===== src/rtl/shift_sub_div.sv =====
// Sequential unsigned restoring divider: one quotient bit per clock, start/stop
// handshake shared with the shift-and-add multiplier.
module shift_sub_div #(
  parameter int N = 8
) (
  input  logic         i_clk,
  input  logic         i_rst,
  input  logic         i_start,
  input  logic [N-1:0] i_dividend,
  input  logic [N-1:0] i_divisor,
  output logic [N-1:0] o_quotient,
  output logic [N-1:0] o_remainder,
  output logic         o_stop,
  output logic         o_busy,
  output logic         o_div_by_zero
);

  localparam logic [1:0] S_IDLE = 2'd0;
  localparam logic [1:0] S_CALC = 2'd1;
  localparam logic [1:0] S_DONE = 2'd2;

  localparam int CW = $clog2(N + 1);

  logic [1:0]    state_q, state_d;
  logic [N-1:0]  div_q, div_d;
  logic [N-1:0]  quo_q, quo_d;
  logic [N:0]    rem_q, rem_d;
  logic [CW-1:0] cnt_q, cnt_d;
  logic [N-1:0]  quot_q, quot_d;
  logic [N-1:0]  rmd_q, rmd_d;
  logic          stop_q, stop_d;
  logic          busy_q, busy_d;
  logic          dbz_q, dbz_d;

  logic [N+1:0]  shifted;
  logic [N+1:0]  trial;
  logic [N:0]    rem_next;
  logic [N-1:0]  quo_next;

  // Trial subtraction is one bit wider than the shifted remainder, so its
  // top bit is the borrow: set means the divisor did not fit this step.
  always_comb begin
    shifted  = {rem_q, quo_q[N-1]};
    trial    = shifted - {2'b00, div_q};
    rem_next = trial[N+1] ? shifted[N:0] : trial[N:0];
    quo_next = {quo_q[N-2:0], ~trial[N+1]};
  end

  always_comb begin
    state_d = state_q;
    div_d   = div_q;
    quo_d   = quo_q;
    rem_d   = rem_q;
    cnt_d   = cnt_q;
    quot_d  = quot_q;
    rmd_d   = rmd_q;
    stop_d  = stop_q;
    busy_d  = busy_q;
    dbz_d   = dbz_q;
    case (state_q)
      S_IDLE: begin
        if (i_start) begin
          if (i_divisor != '0) begin
            state_d = S_CALC;
            div_d   = i_divisor;
            quo_d   = i_dividend;
            rem_d   = '0;
            cnt_d   = CW'(N);
            busy_d  = 1'b1;
          end else begin
            state_d = S_DONE;
            quot_d  = '1;
            rmd_d   = i_dividend;
            dbz_d   = 1'b1;
            stop_d  = 1'b1;
          end
        end
      end
      S_CALC: begin
        quo_d = quo_next;
        rem_d = rem_next;
        cnt_d = cnt_q - CW'(1);
        if (cnt_q == CW'(1)) begin
          state_d = S_DONE;
          quot_d  = quo_next;
          rmd_d   = rem_next[N-1:0];
          stop_d  = 1'b1;
          busy_d  = 1'b0;
          dbz_d   = 1'b0;
        end
      end
      S_DONE: begin
        if (!i_start) begin
          state_d = S_IDLE;
          stop_d  = 1'b0;
        end
      end
      default: state_d = S_IDLE;
    endcase
  end

  always_ff @(posedge i_clk) begin
    if (i_rst) begin
      state_q <= S_IDLE;
      div_q   <= '0;
      quo_q   <= '0;
      rem_q   <= '0;
      cnt_q   <= '0;
      quot_q  <= '0;
      rmd_q   <= '0;
      stop_q  <= 1'b0;
      busy_q  <= 1'b0;
      dbz_q   <= 1'b0;
    end else begin
      state_q <= state_d;
      div_q   <= div_d;
      quo_q   <= quo_d;
      rem_q   <= rem_d;
      cnt_q   <= cnt_d;
      quot_q  <= quot_d;
      rmd_q   <= rmd_d;
      stop_q  <= stop_d;
      busy_q  <= busy_d;
      dbz_q   <= dbz_d;
    end
  end

  assign o_quotient    = quot_q;
  assign o_remainder   = rmd_q;
  assign o_stop        = stop_q;
  assign o_busy        = busy_q;
  assign o_div_by_zero = dbz_q;

endmodule


===== config.mk =====
export PLATFORM = ihp-sg13g2
export DESIGN_NAME = shift_sub_div
export DESIGN_NICKNAME = d
export VERILOG_FILES = /design/src/rtl/shift_sub_div.sv
export SDC_FILE = /design/constraint.sdc
export NUM_CORES = 1
export LEC_CHECK = 0
export BUFFER_PORTS_ARGS = -buffer_cell sg13g2_buf_1
export CELL_PAD_IN_SITES_DETAIL_PLACEMENT = 0
export CELL_PAD_IN_SITES_GLOBAL_PLACEMENT = 2
export CORE_ASPECT_RATIO = 1.2
export CORE_MARGIN = 20
export CORE_UTILIZATION = 30
export CTS_CLUSTER_DIAMETER = 80
export DETAILED_ROUTE_END_ITERATION = 10
export PLACE_DENSITY_LB_ADDON = 0.1
export SYNTH_ARGS = -nofsm -noshare
export SYNTH_HDL_FRONTEND = slang
export SYNTH_SLANG_ARGS = --single-unit

===== constraint.sdc =====
create_clock -name i_clk -period 2.9 [get_ports i_clk]
set_clock_uncertainty 0.1 [all_clocks]
set_input_delay 0.87 -clock i_clk [delete_from_list [all_inputs] [get_ports i_clk]]
set_output_delay 0.87 -clock i_clk [all_outputs]
set_load 0.005 [all_outputs]

==> flow_results.org <==
** Finish
- The finished cells cover a little over 0.006 mm^2.
- Non-filler instance count after layout :: ~460
- Fraction of layout instances using a drive strength above 1 :: between 4 and 5%
- At the end of the flow, the number of nets in the layout was 474.
- Number of diodes :: 0
- Relative to the synthesized area, the layout overhead comes to 16.2%.
- The layout has about 1200 filler cells.

** Timing
- Worst hold slack after final layout :: around 0.19 ns
- Final number of setup-violating endpoints :: 0
- Worst Setup Slack, final :: between 0.6 and 0.7 ns
- Number of max-fanout violations in the final report :: 0
- Maximum achievable frequency :: approximately 0.44 GHz
- The final count of hold timing violations was 0.
- The max-slew violation total from the final report came to 0.
- The worst path in the final design needs a cycle of around 2.2 ns, including I/O delays and setup.
- Total Negative Setup Slacks :: 0 ns
- Fraction of the cycle the final worst path needs :: 77.5%
- Headroom to the max-slew limit came out at between 80% and 90%.
- At the pin with the least slew margin, the transition time is about 0.45 ns.
- Setup repair after global routing left no endpoint under its margin.

** Placement
- Final HPWL DP :: 9.04 mm
- Global placement routability congestion :: 0.503
- Cell area after placement :: between 0.005 and 0.006 mm^2
- In this run, placement finished with an instance count of 444.
- Prior to clock tree synthesis, the placed netlist has a worst setup slack of roughly 0.45 ns.
- In this run the tool buffered the top-level ports with 37 buffer cells.

** Yosys
- Share of the synthesized area in the top cell type :: between 40 and 50%
- Ranked by total cell area, the synthesized netlist is headed by dfrbpq_1 47%, nand2_1 9.6%, a21oi_1 8.5%, o21ai_1 7.3%, nor2_1 3.3%.
- Count of unique library cells instantiated by Yosys :: 34
- For this run, the number of Yosys warnings is 1.
- Counting every instance in the synthesized netlist gives around 360.
- Number of register bits inferred by synthesis :: 50
- The largest total area in the synthesized netlist belongs to dfrbpq_1.
- Averaged over all synthesized cells, the footprint is 14.5 um^2.
- Among all flip-flop cells after synthesis, the most frequent one is dfrbpq_1.
- Combined area of all synthesized cells :: between 0.005 and 0.006 mm^2
- Sequential cells were found to cover a little under half of the synthesized design area.

** Power
- Leakage :: roughly 680 nW
- In this run the power density over the cells is around 280 mW/mm^2.
- VDD IR-drop max :: 0.00250 V

** Hold path
- The worst hold path passes through 2 cells.
- Hold crit path type :: flip-flop to flip-flop

** GRT
- Wire length of the first global-routing pass :: 17.9 mm
- After global routing the overflow that remains totals 0.
- Entering global routing, the biggest net connects 9 pins.
- All-Layer GR Usage :: under 10%
- The number of global-route vias before repair is approximately 2700.
- Initial antenna violation count :: 0

** Die
- Num rows :: 37
- The floorplan step defined a die boundary enclosing 0.0295 mm^2.
- Chip Height :: between 150 and 200 um
- I/O Pins :: 38
- Number of well taps :: 0
- Total core area :: ~0.017 mm^2
- Effective utilization at floorplan :: around 31%
- The floorplan step set the die width to about 160 um.

** Worst setup path
- STA puts the critical path data required time at ~2.9 ns.
- Category of the critical setup timing path :: input port to flip-flop
- Top fanout value on the critical path :: 7
- Counting cells, the worst reg-to-reg path comes to 10.
- For this design, the slowest cell found on the critical path is nor4_1.
- Traced cell by cell, the critical path runs through buf_1 > nor4_1 > nand4_1 > a21oi_1 > buf_1 > buf_1 > nand2_1 > o21ai_1 > a21oi_1.
- For this run, the slowest stage of the critical path takes between 0.2 and 0.3 ns.
- Data arrives at the worst endpoint at ~2.2 ns.
- Element type at the critical path start :: input port
- STA classifies the critical path endpoint as a flip-flop.
- Most common cell on crit path :: buf_1

** Routing
- For this run, design rule violations remaining after detail routing come to 0.
- Using the TritonRoute via totals, the vias-per-cell ratio works out to between 5 and 6.
- Dividing the detail-routed wire length by the instance count gives approximately 25 um.
- Once detail routing completed, the nets flagged for antenna violations numbered 0.
- The first routing iteration left about 130 violations.
- Total wire length :: around 11 mm
- Overall via count from detail_route :: approximately 2600
- First drt pass iteration count :: 6

** CTS
- Counting along the longest clock path gives a buffer depth of 2.
- For this design, the sink count on the clock tree is 50.
- At the later pin of the worst-skew pair, clock insertion delay measures roughly 0.18 ns.
- In this run, CTS created clock tree buffers numbering 9.
- CTS HTree Levels :: 3
- After clock tree synthesis, the repair step resized 0 gates.
- Clock-pin slew on the worst setup and hold paths :: around 0.030 ns
- Clock tree from TritonCTS :: built
- Hold buffers post-CTS :: 0
- CTS placed an instance of buf_8 at the clock tree root.
- Buffers added to address setup during post-CTS repair amount to 0.

** Status
- Result of the run :: finished, final reports clean

** Run
- Max-cap violations :: 0
[report_power, final]
| part | total (W) | switching [W] | internal (W) |
|---|---|---|---|
| logic | 0.000239 | 0.000151 | 0.0000880 |
| clock network | 0.000420 | 0.000185 | 0.000235 |
| registers | 0.00101 | 0.0000242 | 0.000983 |
| total | 0.00167 | 0.000360 | 0.00131 |
[metal layers]
| layer | wire, um | vias up | track usage (%) |
|---|---|---|---|
| Metal2 | 6360 | 1185 | 14.4 |
| Metal4 | 97 | 0 | 0 |
| Metal5 | 0 | - | 0 |
| Metal3 | 4820 | 16 | 8.11 |
| Metal1 | - | 1409 | - |
[registers in the layout, summed over array words and instances, names as in the netlist]
register	count
o_div_by_zero	1
state_q	2
quo_q	8
cnt_q	4
rem_q	9
o_quotient	8
o_stop	1
o_busy	1
div_q	8
o_remainder	8
[final timing paths]
path | start | to | slack (ns)
worst max-delay path | i_divisor[2] | o_remainder[4]$_SDFFE_PP0P_ | 0.65
worst min-delay path | o_remainder[6]$_SDFFE_PP0P_ | o_remainder[6]$_SDFFE_PP0P_ | 0.19
worst max register to register | rem_q[1]$_SDFFE_PP0P_ | o_remainder[5]$_SDFFE_PP0P_ | 0.67
worst min register to register | o_remainder[6]$_SDFFE_PP0P_ | o_remainder[6]$_SDFFE_PP0P_ | 0.19
[logic make-up (layout without fill, tap and decap cells)]
group | Yosys count | count (layout) | share of synthesized area (%)
xor+xnor | 7 | 7 | 1.95
mux | 2 | 2 | 0.697
simple gates | 158 | 158 | 26.0
other cells | 1 | 50 | 0.139
flops | 50 | 50 | 47.0
buf+inv | 35 | 87 | 4.84
compound gates | 105 | 105 | 19.4
[cells in the final DEF, fill, tap and decap left out, types with 2 or more instances in the layout]
cell type   n
nand2_1    69
buf_1      56
dfrbpq_1   50
tiehi      50
a21oi_1    49
o21ai_1    42
nor2_1     24
inv_1      22
nand2b_1   11
buf_8       9
nor3_1      7
and3_1      7
nand3_1     6
nand4_1     6
nor2b_1     6
a21oi_2     6
nor4_1      5
and2_1      5
xnor2_1     5
a22oi_1     4
or3_1       3
a21o_1      3
or2_1       2
nand3b_1    2
xor2_1      2
mux2_1      2
[layout make-up]
type	count	area, um^2	area share [%]
Clock inverter	6	32.7	0.540
Timing Repair Buffer	56	406	6.72
Sequential cell	50	2450	40.5
Multi-Input combinational cell	272	2500	41.3
Tie cell	50	363	6.00
Inverter	16	87.1	1.44
Clock buffer	9	212	3.51
[critical path: cells and delay by family]
family                 cells  cell delay [ns]
AO/OA/AOI/OAI              3             0.34
buffers and inverters      3             0.47
AND/OR/NAND/NOR            3             0.52
[cell usage after synthesis (4+ instances only)]
master / instances
a21oi_1: 49
a21oi_2: 6
a22oi_1: 4
and2_1: 5
and3_1: 7
buf_1: 15
dfrbpq_1: 50
inv_1: 16
nand2_1: 69
nand2b_1: 11
nand3_1: 6
nand4_1: 6
nor2_1: 24
nor2b_1: 6
nor3_1: 7
nor4_1: 5
o21ai_1: 42
xnor2_1: 5
[metrics by stage]
| step | power (W) | utilization [%] |
|---|---|---|
| 2_1_floorplan | 0.00120 | - |
| 3_5_place_dp | 0.00126 | 34.6 |
| 4_1_cts | 0.00169 | 36.0 |
| 5_1_grt | 0.00174 | 36.0 |
| 6_report | 0.00167 | 36.0 |
| 3_3_place_gp | 0.00126 | 34.6 |
Note: power is estimated with default switching activity, not from simulation.
